[src/rtl/riscv_mc_pkg.sv]
// Shared encodings for the multi-cycle RV32I main controller: opcodes, FSM states,
// datapath select codes and trap causes.
package riscv_mc_pkg;

    localparam logic [6:0] OP_R     = 7'b0110011;
    localparam logic [6:0] OP_I     = 7'b0010011;
    localparam logic [6:0] OP_LD    = 7'b0000011;
    localparam logic [6:0] OP_ST    = 7'b0100011;
    localparam logic [6:0] OP_B     = 7'b1100011;
    localparam logic [6:0] OP_JAL   = 7'b1101111;
    localparam logic [6:0] OP_JALR  = 7'b1100111;
    localparam logic [6:0] OP_LUI   = 7'b0110111;
    localparam logic [6:0] OP_AUIPC = 7'b0010111;

    typedef enum logic [4:0] {
        S_FETCH, S_DECODE, S_EX_R, S_EX_I, S_EX_AUIPC, S_WB_ALU,
        S_EX_ADDR, S_MEM_LD, S_WB_LD, S_MEM_ST, S_EX_B, S_EX_J,
        S_JAL_WB, S_JAL_PC, S_EX_JALR, S_JALR_PC, S_WB_U, S_TRAP
    } state_e;

    localparam logic [2:0] IMM_I = 3'b000;
    localparam logic [2:0] IMM_S = 3'b001;
    localparam logic [2:0] IMM_B = 3'b010;
    localparam logic [2:0] IMM_J = 3'b011;
    localparam logic [2:0] IMM_U = 3'b100;

    localparam logic [1:0] SRCA_PC    = 2'b00;
    localparam logic [1:0] SRCA_OLDPC = 2'b01;
    localparam logic [1:0] SRCA_RS1   = 2'b10;

    localparam logic [1:0] SRCB_RS2  = 2'b00;
    localparam logic [1:0] SRCB_IMM  = 2'b01;
    localparam logic [1:0] SRCB_FOUR = 2'b10;

    localparam logic [1:0] ALU_ADD = 2'b00;
    localparam logic [1:0] ALU_BR  = 2'b01;
    localparam logic [1:0] ALU_R   = 2'b10;
    localparam logic [1:0] ALU_I   = 2'b11;

    localparam logic [1:0] RES_ALUOUT = 2'b00;
    localparam logic [1:0] RES_MEM    = 2'b01;
    localparam logic [1:0] RES_ALU    = 2'b10;
    localparam logic [1:0] RES_IMM    = 2'b11;

    localparam logic [1:0] CAUSE_NONE    = 2'b00;
    localparam logic [1:0] CAUSE_ILLEGAL = 2'b01;
    localparam logic [1:0] CAUSE_TIMEOUT = 2'b10;

endpackage

[src/rtl/mem_wait_timer.sv]
// Counts stalled memory cycles; flags a timeout in the cycle the stall count
// reaches MEM_TIMEOUT without memReady. MEM_TIMEOUT=0 never times out.
module mem_wait_timer #(
    parameter int MEM_TIMEOUT = 16
) (
    input  logic clk,
    input  logic rst,
    input  logic clr,
    input  logic waiting,
    input  logic memReady,
    output logic timeout
);

    localparam int CW = (MEM_TIMEOUT > 1) ? $clog2(MEM_TIMEOUT) : 1;
    localparam logic [CW-1:0] LIMIT = CW'((MEM_TIMEOUT > 0) ? MEM_TIMEOUT - 1 : 0);

    logic [CW-1:0] cnt_q, cnt_d;

    always_comb begin
        cnt_d = cnt_q;
        if (clr || memReady)
            cnt_d = '0;
        else if (waiting)
            cnt_d = cnt_q + CW'(1);
    end

    always_ff @(posedge clk) begin
        if (!rst)
            cnt_q <= '0;
        else
            cnt_q <= cnt_d;
    end

    // cnt_q holds completed stall cycles, so this cycle is stall number LIMIT+1
    assign timeout = (MEM_TIMEOUT != 0) && waiting && !memReady && (cnt_q == LIMIT);

endmodule

[src/rtl/mc_main_controller_hs.sv]
// Main-control FSM for the multi-cycle RV32I core with req/ready memory handshake,
// memory timeout, sticky trap and retired-instruction counter.
module mc_main_controller_hs
    import riscv_mc_pkg::*;
#(
    parameter int INSTRET_W   = 32,
    parameter int MEM_TIMEOUT = 16,
    parameter int EN_AUIPC    = 1
) (
    input  logic                 clk,
    input  logic                 rst,
    input  logic [6:0]           op,
    input  logic                 memReady,
    output logic                 memReq,
    output logic                 adrSrc,
    output logic                 memWrite,
    output logic                 IRWrite,
    output logic                 PCUpdate,
    output logic                 regWrite,
    output logic                 branch,
    output logic [2:0]           immSrc,
    output logic [1:0]           ALUSrcA,
    output logic [1:0]           ALUSrcB,
    output logic [1:0]           ALUOp,
    output logic [1:0]           resultSrc,
    output logic                 trap,
    output logic [1:0]           trapCause,
    output logic [INSTRET_W-1:0] instret
);

    state_e               state_q, state_d;
    logic [1:0]           cause_q, cause_d;
    logic                 trap_q;
    logic [INSTRET_W-1:0] instret_q;
    logic                 mem_wait, timeout, retire;

    // Kept separate from memReq so the timer input does not loop through the FSM block
    assign mem_wait = rst && (state_q == S_FETCH || state_q == S_MEM_LD || state_q == S_MEM_ST);

    mem_wait_timer #(.MEM_TIMEOUT(MEM_TIMEOUT)) u_timer (
        .clk      (clk),
        .rst      (rst),
        .clr      (!mem_wait),
        .waiting  (mem_wait),
        .memReady (memReady),
        .timeout  (timeout)
    );

    always_comb begin
        state_d   = state_q;
        cause_d   = cause_q;
        memReq    = 1'b0;
        adrSrc    = 1'b0;
        memWrite  = 1'b0;
        IRWrite   = 1'b0;
        PCUpdate  = 1'b0;
        regWrite  = 1'b0;
        branch    = 1'b0;
        immSrc    = IMM_I;
        ALUSrcA   = SRCA_PC;
        ALUSrcB   = SRCB_RS2;
        ALUOp     = ALU_ADD;
        resultSrc = RES_ALUOUT;

        case (state_q)
            S_FETCH: begin
                memReq    = 1'b1;
                ALUSrcB   = SRCB_FOUR;
                resultSrc = RES_ALU;
                IRWrite   = memReady;
                PCUpdate  = memReady;
                if (memReady) state_d = S_DECODE;
                else if (timeout) begin
                    state_d = S_TRAP;
                    cause_d = CAUSE_TIMEOUT;
                end
            end
            S_DECODE: begin
                ALUSrcA = SRCA_OLDPC;
                ALUSrcB = SRCB_IMM;
                immSrc  = IMM_B;
                case (op)
                    OP_R:         state_d = S_EX_R;
                    OP_I:         state_d = S_EX_I;
                    OP_LD, OP_ST: state_d = S_EX_ADDR;
                    OP_B:         state_d = S_EX_B;
                    OP_JAL:       state_d = S_EX_J;
                    OP_JALR:      state_d = S_EX_JALR;
                    OP_LUI:       state_d = S_WB_U;
                    OP_AUIPC: begin
                        if (EN_AUIPC != 0) state_d = S_EX_AUIPC;
                        else begin
                            state_d = S_TRAP;
                            cause_d = CAUSE_ILLEGAL;
                        end
                    end
                    default: begin
                        state_d = S_TRAP;
                        cause_d = CAUSE_ILLEGAL;
                    end
                endcase
            end
            S_EX_R: begin
                ALUSrcA = SRCA_RS1;
                ALUOp   = ALU_R;
                state_d = S_WB_ALU;
            end
            S_EX_I: begin
                ALUSrcA = SRCA_RS1;
                ALUSrcB = SRCB_IMM;
                ALUOp   = ALU_I;
                state_d = S_WB_ALU;
            end
            S_EX_AUIPC: begin
                ALUSrcA = SRCA_OLDPC;
                ALUSrcB = SRCB_IMM;
                immSrc  = IMM_U;
                state_d = S_WB_ALU;
            end
            S_WB_ALU: begin
                regWrite = 1'b1;
                state_d  = S_FETCH;
            end
            S_EX_ADDR: begin
                ALUSrcA = SRCA_RS1;
                ALUSrcB = SRCB_IMM;
                immSrc  = (op == OP_LD) ? IMM_I : IMM_S;
                state_d = (op == OP_LD) ? S_MEM_LD : S_MEM_ST;
            end
            S_MEM_LD: begin
                memReq = 1'b1;
                adrSrc = 1'b1;
                if (memReady) state_d = S_WB_LD;
                else if (timeout) begin
                    state_d = S_TRAP;
                    cause_d = CAUSE_TIMEOUT;
                end
            end
            S_WB_LD: begin
                resultSrc = RES_MEM;
                regWrite  = 1'b1;
                state_d   = S_FETCH;
            end
            S_MEM_ST: begin
                memReq   = 1'b1;
                memWrite = 1'b1;
                adrSrc   = 1'b1;
                if (memReady) state_d = S_FETCH;
                else if (timeout) begin
                    state_d = S_TRAP;
                    cause_d = CAUSE_TIMEOUT;
                end
            end
            S_EX_B: begin
                ALUSrcA = SRCA_RS1;
                ALUOp   = ALU_BR;
                branch  = 1'b1;
                state_d = S_FETCH;
            end
            S_EX_J: begin
                ALUSrcA = SRCA_OLDPC;
                ALUSrcB = SRCB_FOUR;
                state_d = S_JAL_WB;
            end
            S_JAL_WB: begin
                regWrite = 1'b1;
                ALUSrcA  = SRCA_OLDPC;
                ALUSrcB  = SRCB_IMM;
                immSrc   = IMM_J;
                state_d  = S_JAL_PC;
            end
            S_JAL_PC: begin
                PCUpdate = 1'b1;
                state_d  = S_FETCH;
            end
            S_EX_JALR: begin
                ALUSrcA = SRCA_RS1;
                ALUSrcB = SRCB_IMM;
                state_d = S_JALR_PC;
            end
            S_JALR_PC: begin
                PCUpdate = 1'b1;
                ALUSrcA  = SRCA_OLDPC;
                ALUSrcB  = SRCB_FOUR;
                state_d  = S_WB_ALU;
            end
            S_WB_U: begin
                resultSrc = RES_IMM;
                immSrc    = IMM_U;
                regWrite  = 1'b1;
                state_d   = S_FETCH;
            end
            S_TRAP: ;
            default: state_d = S_FETCH;
        endcase

        if (!rst) begin
            memReq    = 1'b0;
            adrSrc    = 1'b0;
            memWrite  = 1'b0;
            IRWrite   = 1'b0;
            PCUpdate  = 1'b0;
            regWrite  = 1'b0;
            branch    = 1'b0;
            immSrc    = IMM_I;
            ALUSrcA   = SRCA_PC;
            ALUSrcB   = SRCB_RS2;
            ALUOp     = ALU_ADD;
            resultSrc = RES_ALUOUT;
        end
    end

    // TRAP never returns to FETCH, so only genuine completions count
    assign retire = (state_d == S_FETCH) && (state_q != S_FETCH) && (state_q != S_TRAP);

    always_ff @(posedge clk) begin
        if (!rst) begin
            state_q   <= S_FETCH;
            cause_q   <= CAUSE_NONE;
            trap_q    <= 1'b0;
            instret_q <= '0;
        end else begin
            state_q <= state_d;
            cause_q <= cause_d;
            trap_q  <= (state_d == S_TRAP);
            if (retire) instret_q <= instret_q + INSTRET_W'(1);
        end
    end

    assign trap      = trap_q;
    assign trapCause = cause_q;
    assign instret   = instret_q;

endmodule

[config.mk]
export PLATFORM = ihp-sg13g2
export DESIGN_NAME = mc_main_controller_hs
export DESIGN_NICKNAME = d
export VERILOG_FILES = /design/src/rtl/riscv_mc_pkg.sv /design/src/rtl/mem_wait_timer.sv /design/src/rtl/mc_main_controller_hs.sv
export SDC_FILE = /design/constraint.sdc
export NUM_CORES = 1
export LEC_CHECK = 0
export BUFFER_PORTS_ARGS = -buffer_cell sg13g2_buf_2
export CAP_MARGIN = 20
export CORE_ASPECT_RATIO = 1.4
export CORE_MARGIN = 20
export CORE_UTILIZATION = 55
export CTS_BUF_LIST = sg13g2_buf_8
export DETAILED_ROUTE_END_ITERATION = 7
export PLACE_DENSITY = 0.81
export SETUP_SLACK_MARGIN = 0.5
export SKIP_LAST_GASP = 1
export SLEW_MARGIN = 25
export SYNTH_ARGS = -nofsm -noshare
export SYNTH_HDL_FRONTEND = slang
export SYNTH_HIERARCHICAL = 1
export SYNTH_SLANG_ARGS = --single-unit
export TNS_END_PERCENT = 1
[constraint.sdc]
create_clock -name clk -period 2.9 [get_ports clk]
set_input_delay 0.29 -clock clk [delete_from_list [all_inputs] [get_ports clk]]
set_output_delay 0.29 -clock clk [all_outputs]
set_load 0.005 [all_outputs]
==> results of run 1 <==
per-stage QoR:
stage	instance area (um^2)	cells
after global placement	6700	522
after CTS	6960	537
final	7040	542
after detailed placement	6700	522
after floorplan	6130	452
after global routing	7040	542
power by group through the flow:
| stage | clock network, W | registers, W | logic, W |
|---|---|---|---|
| 2_1_floorplan | 0 | 0.000843 | 0.000133 |
| 3_3_place_gp | 0 | 0.000846 | 0.000173 |
| 3_5_place_dp | 0 | 0.000847 | 0.000179 |
| 4_1_cts | 0.000393 | 0.000839 | 0.000185 |
| 5_1_grt | 0.000419 | 0.000840 | 0.000216 |
| 6_report | 0.000386 | 0.000840 | 0.000196 |
logic make-up after synthesis:
group | synth area share (%)
and+or+nand+nor | 38.3
AOI/OAI and AO/OA | 12.2
buffers and inverters | 6.76
DFF | 37.0
muxes | 3.74
xor gates and xnor gates | 1.74
other | 0.249
worst paths after layout:
| kind | cells past startpoint | from | endpoint |
|---|---|---|---|
| setup reg to reg | 13 | state_q[2]$_SDFF_PN0_ | instret[13]$_SDFFE_PN0P_ |
| hold / removal | 2 | trapCause[0]$_SDFFE_PN0P_ | trapCause[0]$_SDFFE_PN0P_ |
| setup / recovery | 13 | state_q[2]$_SDFF_PN0_ | instret[13]$_SDFFE_PN0P_ |
| hold reg to reg | 2 | trapCause[0]$_SDFFE_PN0P_ | trapCause[0]$_SDFFE_PN0P_ |
synthesized netlist by cell type, drive strengths merged:
library cell | number | share of area [%]
and3 | 6 | 1.3
nand3b | 4 | 0.87
a221oi | 5 | 1.2
nor3 | 22 | 3.5
or3 | 19 | 4.1
xnor2 | 5 | 1.2
and4 | 4 | 1.0
buf | 31 | 4.9
nor4 | 20 | 5.4
o21ai | 30 | 4.7
a21o | 3 | 0.65
or2 | 7 | 1.1
nand4 | 18 | 3.4
nor2 | 38 | 4.7
a22oi | 1 | 0.19
tiehi | 2 | 0.25
xor2 | 2 | 0.50
nor2b | 7 | 1.1
nand2 | 14 | 1.8
mux2 | 12 | 3.7
inv | 20 | 1.9
nand3 | 30 | 4.7
or4 | 5 | 1.2
dfrbpq | 44 | 37
a21oi | 35 | 5.4
nand2b | 9 | 1.4
and2 | 17 | 2.6
critical path, stage by stage (launching register included):
cell and delay [ps]:
dfrbpq_2 210, nand2b_1 180, nor2_1 120, nor2_1 80, nor2_1 90, nand4_1 180, nor3_2 180, nor4_1 100
a221oi_1 130, and3_1 180, nand2_2 140, buf_1 190, nor4_1 200, mux2_1 200
state kept, by name, summed over array words and instances, names as in the netlist:
register / cells
u_timer/cnt_q: 4
state_q: 5
trap: 1
instret: 32
trapCause: 2
routing by layer:
layer	GRT usage, %	share of wire [%]	up-vias
Metal1	-	-	1727
Metal2	25.5	55	1553
Metal3	11.1	38	132
Metal4	0.114	6.5	0
Metal5	0	0	-
repair_timing:
| action | in CTS | in global routing |
|---|---|---|
| setup endpoints to repair | 32 | 32 |
| setup buffers | 2 | 5 |
| gates resized for setup | 3 | 11 |
| pin swaps | 1 | 3 |
cell type report:
class / instances / area [um^2]
fillers: 520 / 3080
repair buffers: 108 / 936
inverters: 20 / 109
multi-input cells: 313 / 3280
flip-flops and latches: 44 / 2160
clock inverters: 4 / 21.8
tie cells: 44 / 319
clock buffers: 9 / 212
==> out/results.ini, run 1 <==
[clock_tree]
clk_pin_slew_ps = 30
cts_max_path_buffers = 2
cts_buffers = 9
ctsHoldBuffers = 0
htreeDepth = 3
cts_tree = done
insertion_delay_ps = 170
cts_root_buf = buf_8
clkSinkCount = 44

[critical_path]
crit_path_start_kind = flop
worstSetupPathType = flop to flop
cp-end-kind = flop
crit_arrival_ps = 2330
worstPathRequired_ps = 2960
crit_fanout = 8
r2r_setup_slack_ps = 620

[timing]
period_share_pct = 78.6
drv_fanout = 0
setup_viol = 0
layout_setup_ws_ps = 622
relSlewSlack_pct = 84.0
rsz0062_at_grt = true
worst_pin_slew_ps = 402
min_period_ps = 2280
tns_ps = 0
max_freq_mhz = 439
skew_ps = 3.34
finalHoldViolCount = 0
slew_viol_final = 0
holdWs_ps = 304

[floorplan]
taps = 0
fp.dieW_um = 127
dieArea_um2 = 20500
die_h_um = 162
start_util_pct = 57.6
coreArea_um2 = 10100
io_pins = 63
num_rows = 31

[cells_and_area]
final_cell_mix = buf_2 (71), tiehi (44), dfrbpq_1 (42), nor2_1 (38)
nets = 550
antenna_cells = 0
layout_commonest_cell = buf_2
drive_above_1_share_pct = 17.9
area_delta_synth_final_pct = 20.8
fin_util_pct = 69.5

[drt]
dr.first_iter.drc_count = 252
drt-total-wl_mm = 13.0
routedWlPerCell_um = 24.0
vias_per_cell = 6.30
route.metal3.wl_mm = 4.94
ant_nets = 0
vias = 3412
wl_metal4_um = 850
drc = 0
wl_metal2_mm = 7.19
dr.pass1.iters = 5

[pwr]
cell_internal_pwr_w = 0.00113
leakage_nw = 223
switching_share_pct = 20.2
pwr-share-seq_pct = 59.1
p_total_w = 0.00142
comb_power_share_pct = 13.8
clkPwrFrac_pct = 27.1
powerDensity_nw_per_um2 = 202
ir_worst_vdd_uv = 2460
switchingPower_w = 0.000288

[global_route]
grt_pass1_wl_mm = 20.4
grt_max_degree = 9
first_global_vias = 3215
grt_util_all_layers_pct = 8.73
antenna_found_initial = 0
grt_overflow = 0

[placement]
post-place-ws_ps = 288
dp_hpwl_mm = 10.5
gp_congestion = 0.525
numPortBuffers = 62

[synth]
yosysSeqAreaShare_pct = 37.0
yosys_warnings = 4
syn_area_um2 = 5830
ys_ff_latch = 44
netlist_instances = 410
syn_avg_cell_area_um2 = 14.2
synth.distinct_cells = 33

[outcome]
status = finished, final reports clean

[worst_hold_path]
min_path_type = flop to flop

[flow_run]
maxCapViolCount = 0

Power figures use the tool's default switching activity.
==> run 2, diff against run 1 <==
ABC_AREA = 1   (was default)
CORE_UTILIZATION = 51   (was 55)
clock period = 1.9 ns   (was 2.9 ns; I/O delays follow)
==> out/results.ini, run 2 <==
[outcome]
status = complete, but fails checks
violations = setup timing

[critical_path]
worstSetupPathType = flop to flop
cp-end-kind = flop
cp_slowest_stage_delay_ps = 220
slowest_stage = dfrbpq_2
worstPathRequired_ps = 1960
crit_fanout = 4
crit_path_start_kind = flop
cp_common_cell = buf_1
crit_arrival_ps = 2550

[timing]
finalHoldViolCount = 0
worst_pin_slew_ps = 218
slew_viol_final = 0
max_freq_mhz = 401
layout_setup_ws_ps = -597
skew_ps = 1.66
rsz0062_at_grt = true
setup_viol = 37
period_share_pct = 131
tns_ps = -16520
relSlewSlack_pct = 91.3
min_period_ps = 2500
drv_fanout = 0

[synth]
syn_area_um2 = 4960
synth_commonest_cells = nand2_1 (69), nor2_1 (69), inv_1 (47)
yosys-top-cells-area = dfrbpq_1 (44%), nand2_1 (10%), nor2_1 (10%)
synth-main-ff-cell = dfrbpq_1
syn_avg_cell_area_um2 = 12.9
yosys_warnings = 4
synth_top_area_share_pct = 43.5
netlist_instances = 385
synth.distinct_cells = 31
synth_area_leader_cell = dfrbpq_1
yosysSeqAreaShare_pct = 43.5
ys_ff_latch = 44

[cells_and_area]
area_delta_synth_final_pct = 38.2
antenna_cells = 0
drive_above_1_share_pct = 19.4
fin_area_um2 = 6850
finalNonFillerCells = 599
layout_commonest_cell = buf_1
largest_register_ffs = 32
nets = 607
final_cell_mix = buf_1 (94), buf_2 (69), nand2_1 (67), nor2_1 (63), inv_1 (51)
fill_cells = 465

[global_route]
grt_util_metal4_pct = 0.956
grt_util_all_layers_pct = 8.45
use_metal2_pct = 25.6
antenna_found_initial = 0
top_usage_layer = Metal2
first_global_vias = 2936
metal3_usage_pct = 9.77
grt_pass1_wl_mm = 18.2
grt_overflow = 0
grt_max_degree = 9

[clock_tree]
clkSinkCount = 44
cts_root_buf = buf_8
clk_pin_slew_ps = 30
cts_tree = done
insertion_delay_ps = 170
cts_max_path_buffers = 2
htreeDepth = 3
ctsHoldBuffers = 0
cts_buffers = 9

[pwr]
powerDensity_nw_per_um2 = 345
leakage_nw = 195
ir_worst_vdd_uv = 7260

[placement]
numPortBuffers = 62
numPlacedInstances = 548
dp_hpwl_mm = 8.84
gp_congestion = 0.551
post_dp_cell_area_um2 = 6250
post-place-ws_ps = -314

[drt]
dr.first_iter.drc_count = 278
vias = 3185
routedWlPerCell_um = 19.7
drt-total-wl_mm = 11.8
ant_nets = 0
drc = 0
dr.pass1.iters = 5
vias_per_cell = 5.32

[floorplan]
coreArea_um2 = 9420
io_pins = 63
dieArea_um2 = 19300
die_h_um = 157
start_util_pct = 52.6
taps = 0
fp.dieW_um = 123
num_rows = 30

[worst_hold_path]
min_path_type = flop to flop

[flow_run]
maxCapViolCount = 0

[run 2: cell types whose count changed after synthesis, sizes merged, moves of 16 or more]
| cell | delta |
|---|---|
| nor2 | +33 |
| nor4 | -16 |
| nand2 | +61 |
| o21ai | -21 |
| buf | -24 |
| inv | +30 |
| or3 | -19 |
[run 2: cells by family (layout without fill, tap and decap cells)]
logic type	after synthesis	after routing	share of synthesized area [%]
AND/OR/NAND/NOR	243	243	41.3
buffers and inverters	57	229	7.21
flip-flops	44	44	43.5
AO/OA/AOI/OAI	34	34	6.26
XOR/XNOR	5	5	1.46
other	2	44	0.293
[run 2: worst paths after layout]
check | start | endpoint | slack [ps] | cells after the start
setup / recovery | state_q[4]$_SDFF_PN0_ | u_timer/cnt_q[3]$_SDFFE_PP0P_ | -600 | 32
hold / removal | instret[26]$_SDFFE_PN0P_ | instret[26]$_SDFFE_PN0P_ | 300 | 2
setup reg to reg | state_q[4]$_SDFF_PN0_ | u_timer/cnt_q[3]$_SDFFE_PP0P_ | -600 | 32
hold reg to reg | instret[26]$_SDFFE_PN0P_ | instret[26]$_SDFFE_PN0P_ | 300 | 2
[run 2: repair_timing]
action                                  in CTS  in global routing
pin swaps                                   10                  5
endpoints found under the setup margin      44                 54
hold endpoints to repair                     0                  0
setup buffers                               31                  7
resized for setup                           11                 12
[run 2: layer usage]
metal | up-vias | routed length (um)
Metal5 | - | 0
Metal2 | 1386 | 6750
Metal3 | 147 | 3970
Metal1 | 1650 | -
Metal4 | 2 | 1110
[run 2: cell type report]
type,instances,area (um^2),area share (%)
Tie cell,44,319,4.66
Sequential cell,44,2160,31.6
Clock buffer,9,212,3.10
Clock inverter,4,21.8,0.318
Multi-Input combinational cell,282,2470,36.1
Inverter,50,288,4.21
Timing Repair Buffer,166,1370,20.0
[run 2: stage by stage]
stage / power, W / utilization, % / hold WS (ps)
after floorplan: 0.00156 / - / 282
after global placement: 0.00174 / 66.3 / 290
after detailed placement: 0.00175 / 66.3 / 296
after CTS: 0.00236 / 71.6 / 288
after global routing: 0.00247 / 72.7 / 319
final: 0.00237 / 72.7 / 303
[run 2: where the power goes]
| part | total [W] | switching [W] | internal [W] |
|---|---|---|---|
| logic | 0.000448 | 0.000268 | 0.000180 |
| clock network | 0.000588 | 0.000234 | 0.000354 |
| registers | 0.00133 | 0.0000244 | 0.00131 |
[run 2: worst max-delay path, delay by kind of cell, from the launching register on]
kind                   cells  cell delay, ps
and+or+nand+nor           10             660
buffers and inverters     22            1510
DFF                        1             220
==> run 3, diff against run 2 <==
CORE_ASPECT_RATIO = default   (was 1.4)
SKIP_CTS_REPAIR_TIMING = 1   (was default)
==> out/results.ini, run 3 (synthesis results as in run 2) <==
[critical_path]
cp_common_cell = nand2_2
r2r_setup_slack_ps = -400
cp-startpoint = state_q[3]$_SDFF_PN0_
worstSetupPathType = flop to flop
r2r_start = state_q[3]$_SDFF_PN0_
slowest_stage = dfrbpq_2
cp.buffers_inverters = 3
cp-end-kind = flop
crit_arrival_ps = 2350
worstPathRequired_ps = 1950
crit_path_start_kind = flop
crit_family = simple AND/OR/NAND/NOR gates
crit_fanout = 4
rr_endpoint = instret[15]$_SDFFE_PN0P_
rr_worst_depth = 26
cp_slowest_stage_delay_ps = 200

[drt]
ant_nets = 0
drc = 0
drt-total-wl_mm = 10.8
routedWlPerCell_um = 18.7
vias_per_cell = 5.23
dr.first_iter.drc_count = 162
dr.pass1.iters = 5
vias = 3006

[cells_and_area]
nets = 583
drive_above_1_share_pct = 20.5
fin_area_um2 = 6680
final_cell_mix = buf_1 (76), nand2_1 (65), buf_2 (63), nor2_1 (59), inv_1 (51)
antenna_cells = 0
layout_commonest_cell = buf_1
largest_register_ffs = 32
area_delta_synth_final_pct = 34.9
fin_util_pct = 71.9

[floorplan]
num_rows = 25
dieArea_um2 = 19200
die_h_um = 139
start_util_pct = 53.3
taps = 0
fp.dieW_um = 139
io_pins = 63
coreArea_um2 = 9300

[timing]
max_freq_mhz = 434
layout_setup_ws_ps = -405
relSlewSlack_pct = 84.4
worst_pin_slew_ps = 392
holdWs_ps = 295
finalHoldViolCount = 0
setup_viol = 32
min_period_ps = 2300
period_share_pct = 121
slew_viol_final = 0
drv_fanout = 0
skew_ps = 3.29
rsz0062_at_grt = true
tns_ps = -10950

[clock_tree]
clkSinkCount = 44
cts_max_path_buffers = 2
clk_pin_slew_ps = 30
insertion_delay_ps = 170
cts_tree = done
cts_buffers = 9
cts_root_buf = buf_8
htreeDepth = 3

[pwr]
pwr-share-seq_pct = 56.1
cell_internal_pwr_w = 0.00185
powerDensity_nw_per_um2 = 354
leakage_nw = 200
clkPwrFrac_pct = 24.7
comb_power_share_pct = 19.2
switchingPower_w = 0.000519
switching_share_pct = 21.9
ir_worst_vdd_uv = 4510

[global_route]
top_usage_layer = Metal2
antenna_found_initial = 0
grt_util_all_layers_pct = 7.70
first_global_vias = 2820
use_metal2_pct = 20.7
grt_max_degree = 9
grt_pass1_wl_mm = 17.0
metal3_usage_pct = 11.1
grt_util_metal4_pct = 0.266
grt_overflow = 0

[outcome]
status = complete, but fails checks
violations = setup timing

[placement]
dp_hpwl_mm = 8.67
numPortBuffers = 62
post_dp_cell_area_um2 = 6240
gp_congestion = 0.521

[worst_hold_path]
min_to = u_timer/cnt_q[0]$_SDFFE_PP0P_
min_path_type = input pin to flop
hp-start = memReady
hold_depth = 4

[flow_run]
maxCapViolCount = 0

run 3: cell count changes in the layout (fill, tap and decap cells not counted), sizes merged:
cell | before | now
buf | 175 | 151
run 3: routing by layer:
layer | routed length (um) | vias to the layer above
Metal4 | 519 | 0
Metal5 | 0 | -
Metal2 | 6080 | 1310
Metal1 | - | 1600
Metal3 | 4160 | 96
run 3: area by class of cell:
type                       instances  area, um^2
tie                               44         319
inverter                          50         288
multi-input combinational        282        2500
clock buffer                       9         212
timing repair buffer             142        1180
sequential                        44        2160
fill                             455        2610
clock inverter                     4        21.8
run 3: worst max-delay path by stage:
stage                               endpoint  slack (ps)  cells after the start
CTS                  instret[9]$_SDFFE_PN0P_        -490                     24
global placement     instret[7]$_SDFFE_PN0P_        -190                     23
finish              instret[15]$_SDFFE_PN0P_        -400                     26
global route        instret[30]$_SDFFE_PN0P_        -590                     26
floorplan            instret[7]$_SDFFE_PN0P_        -300                     28
detailed placement  instret[29]$_SDFFE_PN0P_        -410                     24
run 3: per-stage QoR:
step / setup WS (ps) / cells / power [W]
after floorplan: -297 / 427 / 0.00156
after global placement: -187 / 547 / 0.00174
after detailed placement: -406 / 547 / 0.00175
after CTS: -489 / 560 / 0.00234
after global routing: -591 / 575 / 0.00247
final: -405 / 575 / 0.00237
run 3: power by group through the flow:
stage	logic, W	registers, W	clock network, W
after floorplan	0.000231	0.00133	0
after global placement	0.000401	0.00133	0
after detailed placement	0.000410	0.00134	0
after CTS	0.000411	0.00132	0.000601
after global routing	0.000510	0.00133	0.000629
final	0.000455	0.00133	0.000585
run 3: tightest hold or removal path, cell delays in order:
cell and delay (ps):
buf_2 90, nor2_1 50, nand2_1 60, nor3_1 40
